## config.mk

```make
export PLATFORM = asap7
export DESIGN_NAME = cacheline_adaptor
export DESIGN_NICKNAME = d
export VERILOG_FILES = /design/src/rtl/cache_pkg.sv /design/src/rtl/cacheline_adaptor.sv
export SDC_FILE = /design/constraint.sdc
export NUM_CORES = 1
export LEC_CHECK = 0
export ABC_AREA = 1
export ABC_CLOCK_PERIOD_IN_PS = 530
export BUFFER_PORTS_ARGS = -buffer_cell BUFx3_ASAP7_75t_R
export CAP_MARGIN = 20
export CORE_ASPECT_RATIO = 1.5
export CORE_MARGIN = 2.5
export CORE_UTILIZATION = 54
export CORNER = TC
export DETAILED_ROUTE_END_ITERATION = 8
export PLACE_DENSITY = 0.89
export RECOVER_POWER = 25
export SLEW_MARGIN = 20
export SYNTH_ARGS = -nofsm -noshare
export SYNTH_HDL_FRONTEND = slang
export SYNTH_SLANG_ARGS = --single-unit
```

## constraint.sdc

```tcl
# times in ps, capacitances in fF
create_clock -name clk -period 530 [get_ports clk]
set_clock_uncertainty 5 [all_clocks]
set_input_delay 26.5 -clock clk [delete_from_list [all_inputs] [get_ports clk]]
set_output_delay 26.5 -clock clk [all_outputs]
set_load 1 [all_outputs]
```

## src/rtl/cache_pkg.sv

```systemverilog
// cache_pkg: shared types and line/beat geometry for the cache-to-memory burst adaptor.
package cache_pkg;
    typedef enum logic [1:0] {IDLE, READ, WRITE, DONE} adaptor_state_t;
    localparam int LINE_W   = 256;
    localparam int BEAT_W   = 64;
    localparam int BEATS    = 4;
    localparam int OFFSET_W = 5;
endpackage

```

## src/rtl/cacheline_adaptor.sv

```systemverilog
// cacheline_adaptor: converts a 256-bit line request into a 4 x 64-bit memory burst.
// Define CACHELINE_ADAPTOR_WRITE_EN to build the write-back path (WRITE state, buffer, burst_o).
module cacheline_adaptor
    import cache_pkg::*;
(
    input  logic         clk,
    input  logic         rst,
    input  logic         pmem_read,
    input  logic         pmem_write,
    input  logic [31:0]  pmem_address,
    input  logic [255:0] pmem_wdata,
    output logic [255:0] pmem_rdata,
    output logic         mem_resp,
    input  logic [63:0]  burst_i,
    output logic [63:0]  burst_o,
    output logic [31:0]  address_o,
    output logic         read_o,
    output logic         write_o,
    input  logic         resp_i
);
    adaptor_state_t state_q, state_d;
    logic [1:0]        cnt_q, cnt_d;
    logic [LINE_W-1:0] rdata_q, rdata_d;
    logic [31:0]       addr_q, addr_d;
    logic              resp_q, resp_d;
    logic              read_q, read_d;
    logic [31:0]       line_addr;
    logic              last_beat;

    assign line_addr = {pmem_address[31:OFFSET_W], {OFFSET_W{1'b0}}};
    assign last_beat = cnt_q == 2'(BEATS - 1);

`ifdef CACHELINE_ADAPTOR_WRITE_EN
    logic [LINE_W-1:0] wbuf_q, wbuf_d;
    logic [BEAT_W-1:0] bo_q, bo_d;
    logic              write_q, write_d;
    logic              unused_ok;
    assign unused_ok = ^pmem_address[OFFSET_W-1:0];
`else
    logic              unused_ok;
    assign unused_ok = ^{pmem_write, pmem_wdata, pmem_address[OFFSET_W-1:0]};
`endif

    always_comb begin
        state_d = state_q;
        cnt_d   = cnt_q;
        rdata_d = rdata_q;
        addr_d  = addr_q;
        read_d  = read_q;
        resp_d  = 1'b0;
`ifdef CACHELINE_ADAPTOR_WRITE_EN
        wbuf_d  = wbuf_q;
        bo_d    = bo_q;
        write_d = write_q;
`endif
        case (state_q)
            IDLE: begin
`ifdef CACHELINE_ADAPTOR_WRITE_EN
                if (pmem_write) begin
                    addr_d  = line_addr;
                    wbuf_d  = pmem_wdata;
                    bo_d    = pmem_wdata[BEAT_W-1:0];
                    write_d = 1'b1;
                    cnt_d   = 2'd0;
                    state_d = WRITE;
                end else
`endif
                if (pmem_read) begin
                    addr_d  = line_addr;
                    read_d  = 1'b1;
                    cnt_d   = 2'd0;
                    state_d = READ;
                end
            end
            READ: if (resp_i) begin
                rdata_d[cnt_q*BEAT_W +: BEAT_W] = burst_i;
                cnt_d = cnt_q + 2'd1;
                if (last_beat) begin
                    read_d  = 1'b0;
                    resp_d  = 1'b1;
                    state_d = DONE;
                end
            end
`ifdef CACHELINE_ADAPTOR_WRITE_EN
            // burst_o is registered, so the next word is loaded as the current one is accepted
            WRITE: if (resp_i) begin
                cnt_d = cnt_q + 2'd1;
                bo_d  = wbuf_q[cnt_d*BEAT_W +: BEAT_W];
                if (last_beat) begin
                    write_d = 1'b0;
                    resp_d  = 1'b1;
                    state_d = DONE;
                end
            end
`endif
            default: state_d = IDLE;
        endcase
    end

    always_ff @(posedge clk or negedge rst) begin
        if (!rst) begin
            state_q <= IDLE;
            cnt_q   <= 2'd0;
            rdata_q <= '0;
            addr_q  <= '0;
            resp_q  <= 1'b0;
            read_q  <= 1'b0;
`ifdef CACHELINE_ADAPTOR_WRITE_EN
            wbuf_q  <= '0;
            bo_q    <= '0;
            write_q <= 1'b0;
`endif
        end else begin
            state_q <= state_d;
            cnt_q   <= cnt_d;
            rdata_q <= rdata_d;
            addr_q  <= addr_d;
            resp_q  <= resp_d;
            read_q  <= read_d;
`ifdef CACHELINE_ADAPTOR_WRITE_EN
            wbuf_q  <= wbuf_d;
            bo_q    <= bo_d;
            write_q <= write_d;
`endif
        end
    end

    assign pmem_rdata = rdata_q;
    assign mem_resp   = resp_q;
    assign address_o  = addr_q;
    assign read_o     = read_q;
`ifdef CACHELINE_ADAPTOR_WRITE_EN
    assign burst_o    = bo_q;
    assign write_o    = write_q;
`else
    assign burst_o    = '0;
    assign write_o    = 1'b0;
`endif
endmodule

```

# Word level (Yosys, flattened, before mapping)
# Cells that the tools add are included.
# totals
ff_bits	289
in_bits	357
# op_classes
n_eq_ne	5
mux	15
shifts	2
addsub	2
n_reduce_logical	7
# op_table
cell	count
bitwise mux 256 bit	1
variable shift 64 x 34 -> 256 bit (first input constant)	1
variable part select 64 x 34 -> 256 bit	1
negator 8 -> 34 bit	1
2-to-1 mux 2 bit	5
case mux 2 bit (2 select lines)	2
2-to-1 mux 1 bit	6
!= test 2 bit (second input constant)	3
AND reduction 3 bit	2
AND reduction 2 bit	2
AND reduction 4 bit	1
adder 2 x 1 -> 2 bit (second input constant)	1
== test 2 x 1 -> 1 bit (second input constant)	1
== test 2 bit (second input constant)	1
zero test 2 bit	1
case mux 1 bit (2 select lines)	1
nonzero test 2 bit	1

# Logic depth before layout (Yosys ltp)
# Gate-level depths: netlist of the first run.
# logic_depth
depth_word	4
mapped_depth	7
ltp_nobuf	5

# Worst setup path after synthesis of the first run
# Ideal clock, no wire load.
# synth_timing
path_kind	flip-flop to flip-flop
startpoint	reg state_q[0]
endpoint	reg rdata_q[64] (netlist: pmem_rdata[64])
period_less_slack_ps	261.9
required_time_ps	503.0
arrival_ps	234.9
path_buffers	2
setup_time_ps	22.0
slack_ps	268.1
path_stages_with_launch	7
path_cell_list	DFFASRHQNx1 -> INVx2 -> NAND3x2 -> BUFx2 -> BUFx3 -> OR3x1 -> NAND2x1
# synth_between
elab_chain_cells	2
# synth_rtl
element	line_no	source
from (decl)	cacheline_adaptor.sv:21	adaptor_state_t state_q, state_d;
from (signal assigned)	cacheline_adaptor.sv:114	state_q <= state_d;
== test 2 x 1 -> 1 bit	cacheline_adaptor.sv:56	case (state_q)
AND reduction 2 bit (no line)	--	
to (signal assigned)	cacheline_adaptor.sv:116	rdata_q <= rdata_d;
to (decl)	cacheline_adaptor.sv:23	logic [LINE_W-1:0] rdata_q, rdata_d;
# Every way passes these cells.
# A chain may end at the register's enable or synchronous reset.

# Final worst setup path of the first run
# layout_timing
startpoint	reg state_q[1]
endpoint	reg rdata_q[90] (netlist: pmem_rdata[90])
# Same word-level chain as after synthesis.

==> flow_summary.ini, run 1 <==
[logic_synthesis]
synth.top_cell.area_share_pct = 52.2
synth_cell_types = 18
yosysMostFrequentCell = INVx1
async_flop_share_pct = 100
yosys-top-cells-count = INVx1, DFFASRHQNx1, NAND2x1
yosys_most_used_dff = DFFASRHQNx1
syn_inst = 1602
syn_avg_cell_area_um2 = 0.131
yosysWarnings = 1
syn_area_um2 = 210
ys_ff_latch = 289
synth_area_leader_cell = DFFASRHQNx1
ys_seq_area_share_pct = 52.2
synth.area.top_cells = DFFASRHQNx1, NAND2x1, OR3x1, AO21x1, INVx1

[route]
wirelength_mm = 6.74
wl_per_cell_um = 2.53
antenna_left = 0
vias_per_cell = 6.59
dr.first_iter.drc_count = 471
vias = 17600
drtPass1Iterations = 6
drc = 0

[critical_path]
cp-start-kind = flip-flop
cp_max_fo = 76
end_kind = flip-flop
required_ps = 586
crit_type = flip-flop to flip-flop
cp_data_arrival_time_ps = 460

[floorplanning]
die_w_um = 21.1
die_area_um2 = 615
ioPinCount = 712
rows = 88
die_height_um = 29.1
core-area_um2 = 381
start_util_pct = 55.1

[cts]
cts.sinks = 289
postCtsSetupRepairBufs = 0
clock_latency_ps = 85
clk_pin_slew_worst_paths_ps = 25
clockBufferDepth = 3
cts_buffers = 15
htreeDepth = 1
clk_root_buffer_cell = BUFx8
cts_tree = done

[cells_and_area]
drive_gt1_share_pct = 29.9
fin_area_um2 = 280
diodes = 0
fin_nets = 2843
syn2layout_area_growth_pct = 33.3

[run]
cap_violations = 1

[placement]
routabilityCongestion = 0.578
placed_area_um2 = 253
port_buffers = 379
place_ws_ps = 190
hpwlAfterDp_mm = 4.25

[sta]
grt_setup_unrepaired = no
period_needed_ps = 404
slew_viol_final = 201
fin_crit_sh_pct = 76.3
finalSetupTns_ps = 0
slew_headroom_pct = -69.3
fin_ws_ps = 126
setup_viol = 0
timing.fmax_ghz = 2.47
tightest_slew_ps = 542
hold_viol_final = 0

[global_routing]
grt-ovfl-total = 0
grt_pass1_vias = 16300
grt_max_degree = 127
grtUsageTotal_pct = 12.7
grt_pass1_wl_mm = 9.98

[pwr]
p_per_area_nw_per_um2 = 13100
p_leak_nw = 191
peakVddDrop_mv = 7.09

[hold_path]
hp-class = input pin to flip-flop

[run_status]
status = finished with violations
violations = capacitance limit, slew limit
==> power breakdown <==
part           internal, mW  leakage [nW]  total [mW]  switching [mW]
logic                 0.901           132        1.88           0.975
registers              1.11          50.3        1.34           0.229
clock network         0.219          8.80       0.441           0.222
==> path summary, 6_finish.rpt <==
path | from | endpoint | slack, ps | depth (start not counted)
worst max-delay path | state_q[1] | pmem_rdata[90] | 126 | 5
worst min-delay path | burst_i[7] | pmem_rdata[199] | 6 | 6
worst max register to register | state_q[1] | pmem_rdata[90] | 126 | 5
worst min register to register | pmem_rdata[232] | pmem_rdata[232] | 51 | 1
max in group asynchronous | rst | pmem_rdata[239] | 297 | 4
min in group asynchronous | rst | pmem_rdata[147] | 27 | 4
==> sequential cells by signal (all words and copies together) (netlist names) <==
| signal | cells |
|---|---|
| mem_resp | 1 |
| state_q | 2 |
| address_o | 27 |
| read_o | 1 |
| cnt_q | 2 |
| pmem_rdata | 256 |
==> cell families after synthesis <==
family                 count (synthesis)  synth area share, %
flip-flops                           289                 52.2
other                                  2               0.0417
AO/OA/AOI/OAI                        287                 13.1
AND/OR/NAND/NOR                      493                 20.8
buffers and inverters                531                 13.8
==> per-layer routing <==
| layer | GRT usage, % | routed length [um] | up-vias |
|---|---|---|---|
| M1 | - | - | 6172 |
| M2 | 24.2 | 1800 | 9120 |
| M3 | 26.0 | 3310 | 1948 |
| M4 | 6.61 | 1180 | 335 |
| M5 | 5.07 | 447 | 8 |
| M6 | 0 | 3 | 4 |
| M7 | 0.126 | 8 | - |
==> cell usage in the layout, fill, tap and decap left out, drive strengths merged <==
cell and instances:
TIELO 70, AND2 3, NAND2 287, BUF 703, OAI21 67, NOR2 5
TIEHI 289, DFFASRHQN 289, OR3 193, NAND3 5, AO21 192, OA21 28
INV 363
==> cell type report <==
type / instances / area [um^2]
Sequential cell: 289 / 110
Fill cell: 1481 / 101
Multi-Input combinational cell: 780 / 71.2
Timing Repair Buffer: 682 / 56.6
Inverter: 359 / 15.8
Tie cell: 359 / 15.7
Clock buffer: 21 / 5.44
Tap cell: 176 / 5.13
Clock inverter: 4 / 0.350
==> repair_timing <==
| action | in CTS | in global routing |
|---|---|---|
| hold buffers | 281 | 0 |
| endpoints found under the setup margin | 0 | 0 |
| endpoints found under the hold margin | 403 | 0 |
==> worst max-delay path: stages (launching register included) <==
cell and delay, ps:
DFFASRHQNx1 101, NAND3x2 54, INVx5 37, BUFx6f 51, AO21x1 51, NAND2x1 15
==> stage by stage <==
stage               instances  hold slack (ps)  utilization [%]  total power [mW]
floorplan                1959            0.337                -              2.42
global placement         2361             46.5             66.3              3.05
detailed placement       2361             47.0             66.3              3.09
CTS                      2667             3.21             73.3              3.59
global route             2670             2.29             73.4              3.78
finish                   2670             5.67             73.4              3.66
No activity file was read; power rests on OpenSTA's default activity.
==> run 2, diff against run 1 <==
--- a/config.mk
+++ b/config.mk
@@ -5,16 +5,16 @@
 export SDC_FILE = /design/constraint.sdc
 export NUM_CORES = 1
 export LEC_CHECK = 0
-export ABC_AREA = 1
-export ABC_CLOCK_PERIOD_IN_PS = 530
+export ABC_AREA = 0
+export ABC_CLOCK_PERIOD_IN_PS = 360
 export BUFFER_PORTS_ARGS = -buffer_cell BUFx3_ASAP7_75t_R
 export CAP_MARGIN = 20
 export CORE_ASPECT_RATIO = 1.5
 export CORE_MARGIN = 2.5
-export CORE_UTILIZATION = 54
+export CORE_UTILIZATION = 43
 export CORNER = TC
 export DETAILED_ROUTE_END_ITERATION = 8
-export PLACE_DENSITY = 0.89
+export PLACE_DENSITY = 0.79
 export RECOVER_POWER = 25
 export SLEW_MARGIN = 20
 export SYNTH_ARGS = -nofsm -noshare
==> constraint.sdc (replaced) <==
# times in ps, capacitances in fF
create_clock -name clk -period 360 [get_ports clk]
set_clock_uncertainty 5 [all_clocks]
set_input_delay 18 -clock clk [delete_from_list [all_inputs] [get_ports clk]]
set_output_delay 18 -clock clk [all_outputs]
set_load 1 [all_outputs]
==> run 2 against run 1 <==
Effect of this change: the flow finishes with violations (slew limit); largest power group unchanged; combinational power rose by 37%; setup slack got worse by 120 ps; via count decreased by 13%; total power is 41% higher; cell area shrank 4.7%; critical path type unchanged.
==> flow_summary.ini, run 2 <==
[placement]
routabilityCongestion = 0.576
place_ws_ps = 74.1
placed_area_um2 = 230
dp.cells = 2105
port_buffers = 379
hpwlAfterDp_mm = 3.86

[cells_and_area]
fin_cells = 2545
fin_nets = 2707
syn2layout_area_growth_pct = 44.6
ff_latch_area_um2 = 110
fin_area_um2 = 267
diodes = 0
finish.utilization_pct = 63.0
drive_gt1_share_pct = 38.4
fillCellCount = 1729
largest_reg_flops = 256
final_common_cell = BUFx2
multi_input_comb_area_um2 = 51.2
most-common-layout-cells = BUFx2, BUFx3, INVx1

[critical_path]
end_kind = flip-flop
crit_type = flip-flop to flip-flop
cp-start-kind = flip-flop
cp_max_fo = 79
rrSetupSlack_ps = 9
timing.rr.end = pmem_rdata[95]
required_ps = 434
rr_worst_depth = 6
r2r-start = cnt_q[0]
cp_data_arrival_time_ps = 425

[sta]
slew_headroom_pct = -57.6
fin_crit_sh_pct = 97.5
setup_viol = 0
fin_hold_ws_ps = 0.997
slew_viol_final = 96
grt_setup_unrepaired = no
timing.fmax_ghz = 2.85
fin_ws_ps = 8.96
finalSetupTns_ps = 0
period_needed_ps = 351
hold_viol_final = 0
tightest_slew_ps = 504

[run_status]
status = finished with violations
violations = slew limit

[cts]
clockBufferDepth = 3
clk_root_buffer_cell = BUFx8
clk_pin_slew_worst_paths_ps = 24
clock_latency_ps = 86
cts_buffers = 16
cts_tree = done
htreeDepth = 1
hold_buffers = 411
postCtsSetupRepairBufs = 0
cts.sinks = 289

[global_routing]
grt_pass1_vias = 14400
grt_max_degree = 101
grt_pass1_wl_mm = 8.68
grt-ovfl-total = 0
grtUsageTotal_pct = 10.3

[run]
cap_violations = 0

[logic_synthesis]
synth_cell_types = 21
syn_area_um2 = 184
syn_avg_cell_area_um2 = 0.142
yosysMostFrequentCell = INVx1
ys_seq_area_share_pct = 59.4
syn_inst = 1298
ys_ff_latch = 289
yosys-top-cells-count = INVx1, DFFASRHQNx1, AO21x1
synth.top_cell.area_share_pct = 59.4
yosysWarnings = 1
synth_area_leader_cell = DFFASRHQNx1
synth.area.top_cells = DFFASRHQNx1, AO21x1, NOR2x1, INVx1, BUFx2
async_flop_share_pct = 100
yosys_most_used_dff = DFFASRHQNx1

[route]
drtPass1Iterations = 4
wl_per_cell_um = 2.32
m2_length_mm = 1.76
antenna_left = 0
drc = 0
wl_m4_um = 979
vias_per_cell = 5.99
wirelength_mm = 5.91
dr.first_iter.drc_count = 275
vias = 15300
routed-wl-m3_mm = 2.87

[pwr]
clock_power_share_pct = 13.1
p_int_mw = 3.38
switchingPower_mw = 1.78
power_mw = 5.16
peakVddDrop_mv = 7.62
seq_power_share_pct = 37.1
p_leak_nw = 180
switching_share_pct = 34.4
power_frac_comb_pct = 49.8
p_per_area_nw_per_um2 = 19300

[hold_path]
holdPathEnd = pmem_rdata[145]
worstHoldStart = burst_i[17]
hp-class = input pin to flip-flop
worstHoldPathCells = 5

[floorplanning]
rows = 93
die_height_um = 30.4
ioPinCount = 712
die_area_um2 = 665
die_w_um = 21.9
start_util_pct = 43.6
core-area_um2 = 423
[run 2: cell types whose count changed after synthesis, sizes merged, moves of 2 or more]
cell   previous run  this run
NAND2           287         1
NOR2              5       219
OR3             193         0
AO21            192       285
INV             359       292
OAI21            67         0
AND2              3        63
BUF             172       133
OA21             28         3
NAND3             5         0
AND5              0         3
AND3              0         2
OR2               0         2
[run 2: how the worst max path moves through the flow]
stage               startpoint  depth (start not counted)               to
finish                cnt_q[0]                          6   pmem_rdata[95]
floorplan             cnt_q[0]                          5  pmem_rdata[119]
global placement    state_q[1]                          5  pmem_rdata[199]
CTS                 state_q[1]                          6  pmem_rdata[208]
global route          cnt_q[0]                          6   pmem_rdata[95]
detailed placement  state_q[1]                          5  pmem_rdata[202]
[run 2: routing by layer]
| metal | track usage [%] | vias up |
|---|---|---|
| M3 | 21.6 | 1405 |
| M2 | 19.9 | 8084 |
| M4 | 5.61 | 231 |
| M1 | - | 5526 |
| M5 | 3.09 | 4 |
| M6 | 0 | 0 |
| M7 | 0 | - |
[run 2: layout make-up]
type,count,share of cell area [%]
tie cells,359,5.89
well taps,186,2.03
multi-input cells,582,19.2
clock buffers,22,2.14
repair buffers,810,24.6
clock inverters,5,0.306
flip-flops and latches,289,41.1
inverters,292,4.80
[run 2: cells by family after synthesis]
logic type,after synthesis,synth area share (%)
other cells,2,0.0474
compound gates,290,13.8
flops,289,59.4
simple gates,292,13.9
buf+inv,425,12.8
[run 2: power groups by stage]
| stage | clock (mW) | sequential [mW] | combinational, mW |
|---|---|---|---|
| floorplan | 0 | 1.88 | 1.39 |
| global placement | 0 | 1.91 | 2.26 |
| detailed placement | 0 | 1.92 | 2.29 |
| CTS | 0.681 | 1.90 | 2.54 |
| global route | 0.705 | 1.94 | 2.69 |
| finish | 0.675 | 1.92 | 2.57 |
[run 2: worst max-delay path, stage by stage (launching register included)]
cell         delay, ps
DFFASRHQNx1         80
INVx1               30
AND5x1              52
BUFx10              37
NOR2x1              33
AO21x1              28
BUFx2               20
==> run 3, diff against run 2 <==
--- a/config.mk
+++ b/config.mk
@@ -11,10 +11,10 @@
 export CAP_MARGIN = 20
 export CORE_ASPECT_RATIO = 1.5
 export CORE_MARGIN = 2.5
-export CORE_UTILIZATION = 43
+export CORE_UTILIZATION = 40
 export CORNER = TC
 export DETAILED_ROUTE_END_ITERATION = 8
-export PLACE_DENSITY = 0.79
+export PLACE_DENSITY = 0.75
 export RECOVER_POWER = 25
 export SLEW_MARGIN = 20
 export SYNTH_ARGS = -nofsm -noshare
==> run 3 against run 2 <==
Effect of this change: the flow now finishes without violations; cell area grew 1.4%; via count grew 0.26%; critical path depth grew 1; combinational power is essentially flat; routed wire length shrank 1.4%; total power grew 1.2%.
==> flow_summary.ini, run 3 (same netlist as run 2, synthesis figures left out) <==
[pwr]
switching_share_pct = 33.9
clock_power_share_pct = 13.7
switchingPower_mw = 1.77
p_int_mw = 3.45
power_frac_comb_pct = 49.7
peakVddDrop_mv = 6.80
p_per_area_nw_per_um2 = 19300
seq_power_share_pct = 36.6
p_leak_nw = 185

[run_status]
status = finished clean

[route]
drc = 0
wirelength_mm = 5.82
vias = 15300
dr.first_iter.drc_count = 354
vias_per_cell = 5.95
drtPass1Iterations = 4
antenna_left = 0
wl_per_cell_um = 2.27
routed-wl-m3_mm = 2.80
m2_length_mm = 1.84
wl_m4_um = 880

[critical_path]
critPathMaxStageDelay_ps = 75
crit_slowest_cell = DFFASRHQNx1
cp_max_fo = 89
cp_data_arrival_time_ps = 423
end_kind = flip-flop
path_cells = INVx2 > BUFx3 > AND5x1 > BUFx10 > NOR2x1 > AO21x1 > BUFx2
rrSetupSlack_ps = 9
crit_type = flip-flop to flip-flop
required_ps = 432
timing.rr.end = pmem_rdata[126]
rr_worst_depth = 7
cp-start-kind = flip-flop
r2r-start = state_q[0]

[hold_path]
holdPathEnd = pmem_rdata[13]
worstHoldStart = burst_i[13]
hp-class = input pin to flip-flop
worstHoldPathCells = 5

[sta]
period_needed_ps = 351
setup_viol = 0
timing.fmax_ghz = 2.85
hold_viol_final = 0
slew_viol_final = 0
fin_crit_sh_pct = 97.4
grt_setup_unrepaired = no
finalSetupTns_ps = 0
tightest_slew_ps = 195
slew_headroom_pct = 39.0
fin_ws_ps = 9.24

[cts]
cts_buffers = 16
clk_pin_slew_worst_paths_ps = 20
htreeDepth = 1
cts_tree = done
clockBufferDepth = 3
cts.sinks = 289
clk_root_buffer_cell = BUFx8
clock_latency_ps = 86

[cells_and_area]
fillCellCount = 1868
most-common-layout-cells = BUFx2, BUFx3, INVx1, DFFASRHQNx1, TIEHIx1
drive_gt1_share_pct = 39.2
fin_cells = 2571
final_common_cell = BUFx2
largest_reg_flops = 256
fin_area_um2 = 270
diodes = 0
syn2layout_area_growth_pct = 46.6
fin_nets = 2726

[global_routing]
grt_max_degree = 98
grt_pass1_vias = 14200
grt_pass1_wl_mm = 8.48
grtUsageTotal_pct = 9.47
grt-ovfl-total = 0

[floorplanning]
die_height_um = 31.3
core-area_um2 = 452
rows = 96
start_util_pct = 40.8
ioPinCount = 712
die_area_um2 = 705
die_w_um = 22.5

[placement]
routabilityCongestion = 0.557
hpwlAfterDp_mm = 3.88
dp.cells = 2109
place_ws_ps = 68.5
port_buffers = 379
placed_area_um2 = 231

[run]
cap_violations = 0
## run 3: cell types whose count changed in the layout (fill, tap and decap cells not counted), sizes merged
cell	delta
BUF	+21
CKINVDC	+1
INV	-2
## run 3: worst max path at each step
| stage | from | slack (ps) | to | depth (start not counted) |
|---|---|---|---|---|
| final | state_q[0] | 9 | pmem_rdata[126] | 7 |
| after global routing | state_q[0] | 1 | pmem_rdata[126] | 7 |
| after CTS | cnt_q[0] | 47 | pmem_rdata[71] | 6 |
| after detailed placement | cnt_q[0] | 69 | pmem_rdata[87] | 4 |
| after global placement | cnt_q[0] | 73 | pmem_rdata[86] | 5 |
| after floorplan | cnt_q[0] | 99 | pmem_rdata[119] | 5 |
## run 3: per-stage QoR
stage | utilization (%) | total power, mW | hold WS (ps)
after CTS | 59.4 | 5.17 | 0.335
after global placement | 51.1 | 4.19 | 27.3
after global routing | 59.8 | 5.40 | 0.255
after detailed placement | 51.1 | 4.22 | 25.2
after floorplan | - | 3.27 | -8.16
final | 59.8 | 5.22 | 4.39
## run 3: area by class of cell
cell class / instances / area (um^2) / share of cell area [%]
timing repair buffer: 829 / 67.9 / 25.1
sequential: 289 / 110 / 40.5
tap: 192 / 5.60 / 2.07
inverter: 292 / 12.8 / 4.74
clock buffer: 24 / 6.42 / 2.37
multi-input combinational: 582 / 51.6 / 19.1
tie: 359 / 15.7 / 5.81
clock inverter: 4 / 0.816 / 0.302
## run 3: repair_timing
action | CTS | global route
hold buffers | 416 | 9
endpoints found under the hold margin | 390 | 18
setup buffers | 0 | 7
setup endpoints to repair | 0 | 23
## run 3: critical path, delay by kind of cell (launching register included)
family          cells  cell delay (ps)
simple gates        2               76
compound gates      1               27
buf+inv             4              100
flops               1               75
## run 3: metal layers
| metal | global-route usage (%) | vias up | part of all wire (%) |
|---|---|---|---|
| M4 | 5.06 | 240 | 15 |
| M3 | 19.6 | 1343 | 48 |
| M2 | 18.8 | 8141 | 32 |
| M1 | - | 5565 | - |
| M5 | 2.81 | 0 | 5.2 |
| M6 | 0 | 0 | 0 |
| M7 | 0 | - | 0 |
## run 3: power by group through the flow
| stage | Clock [mW] | Combinational [mW] | Sequential (mW) |
|---|---|---|---|
| 3_3_place_gp | 0 | 2.27 | 1.92 |
| 5_1_grt | 0.748 | 2.72 | 1.93 |
| 4_1_cts | 0.722 | 2.55 | 1.90 |
| 3_5_place_dp | 0 | 2.30 | 1.92 |
| 6_report | 0.717 | 2.59 | 1.91 |
| 2_1_floorplan | 0 | 1.39 | 1.88 |
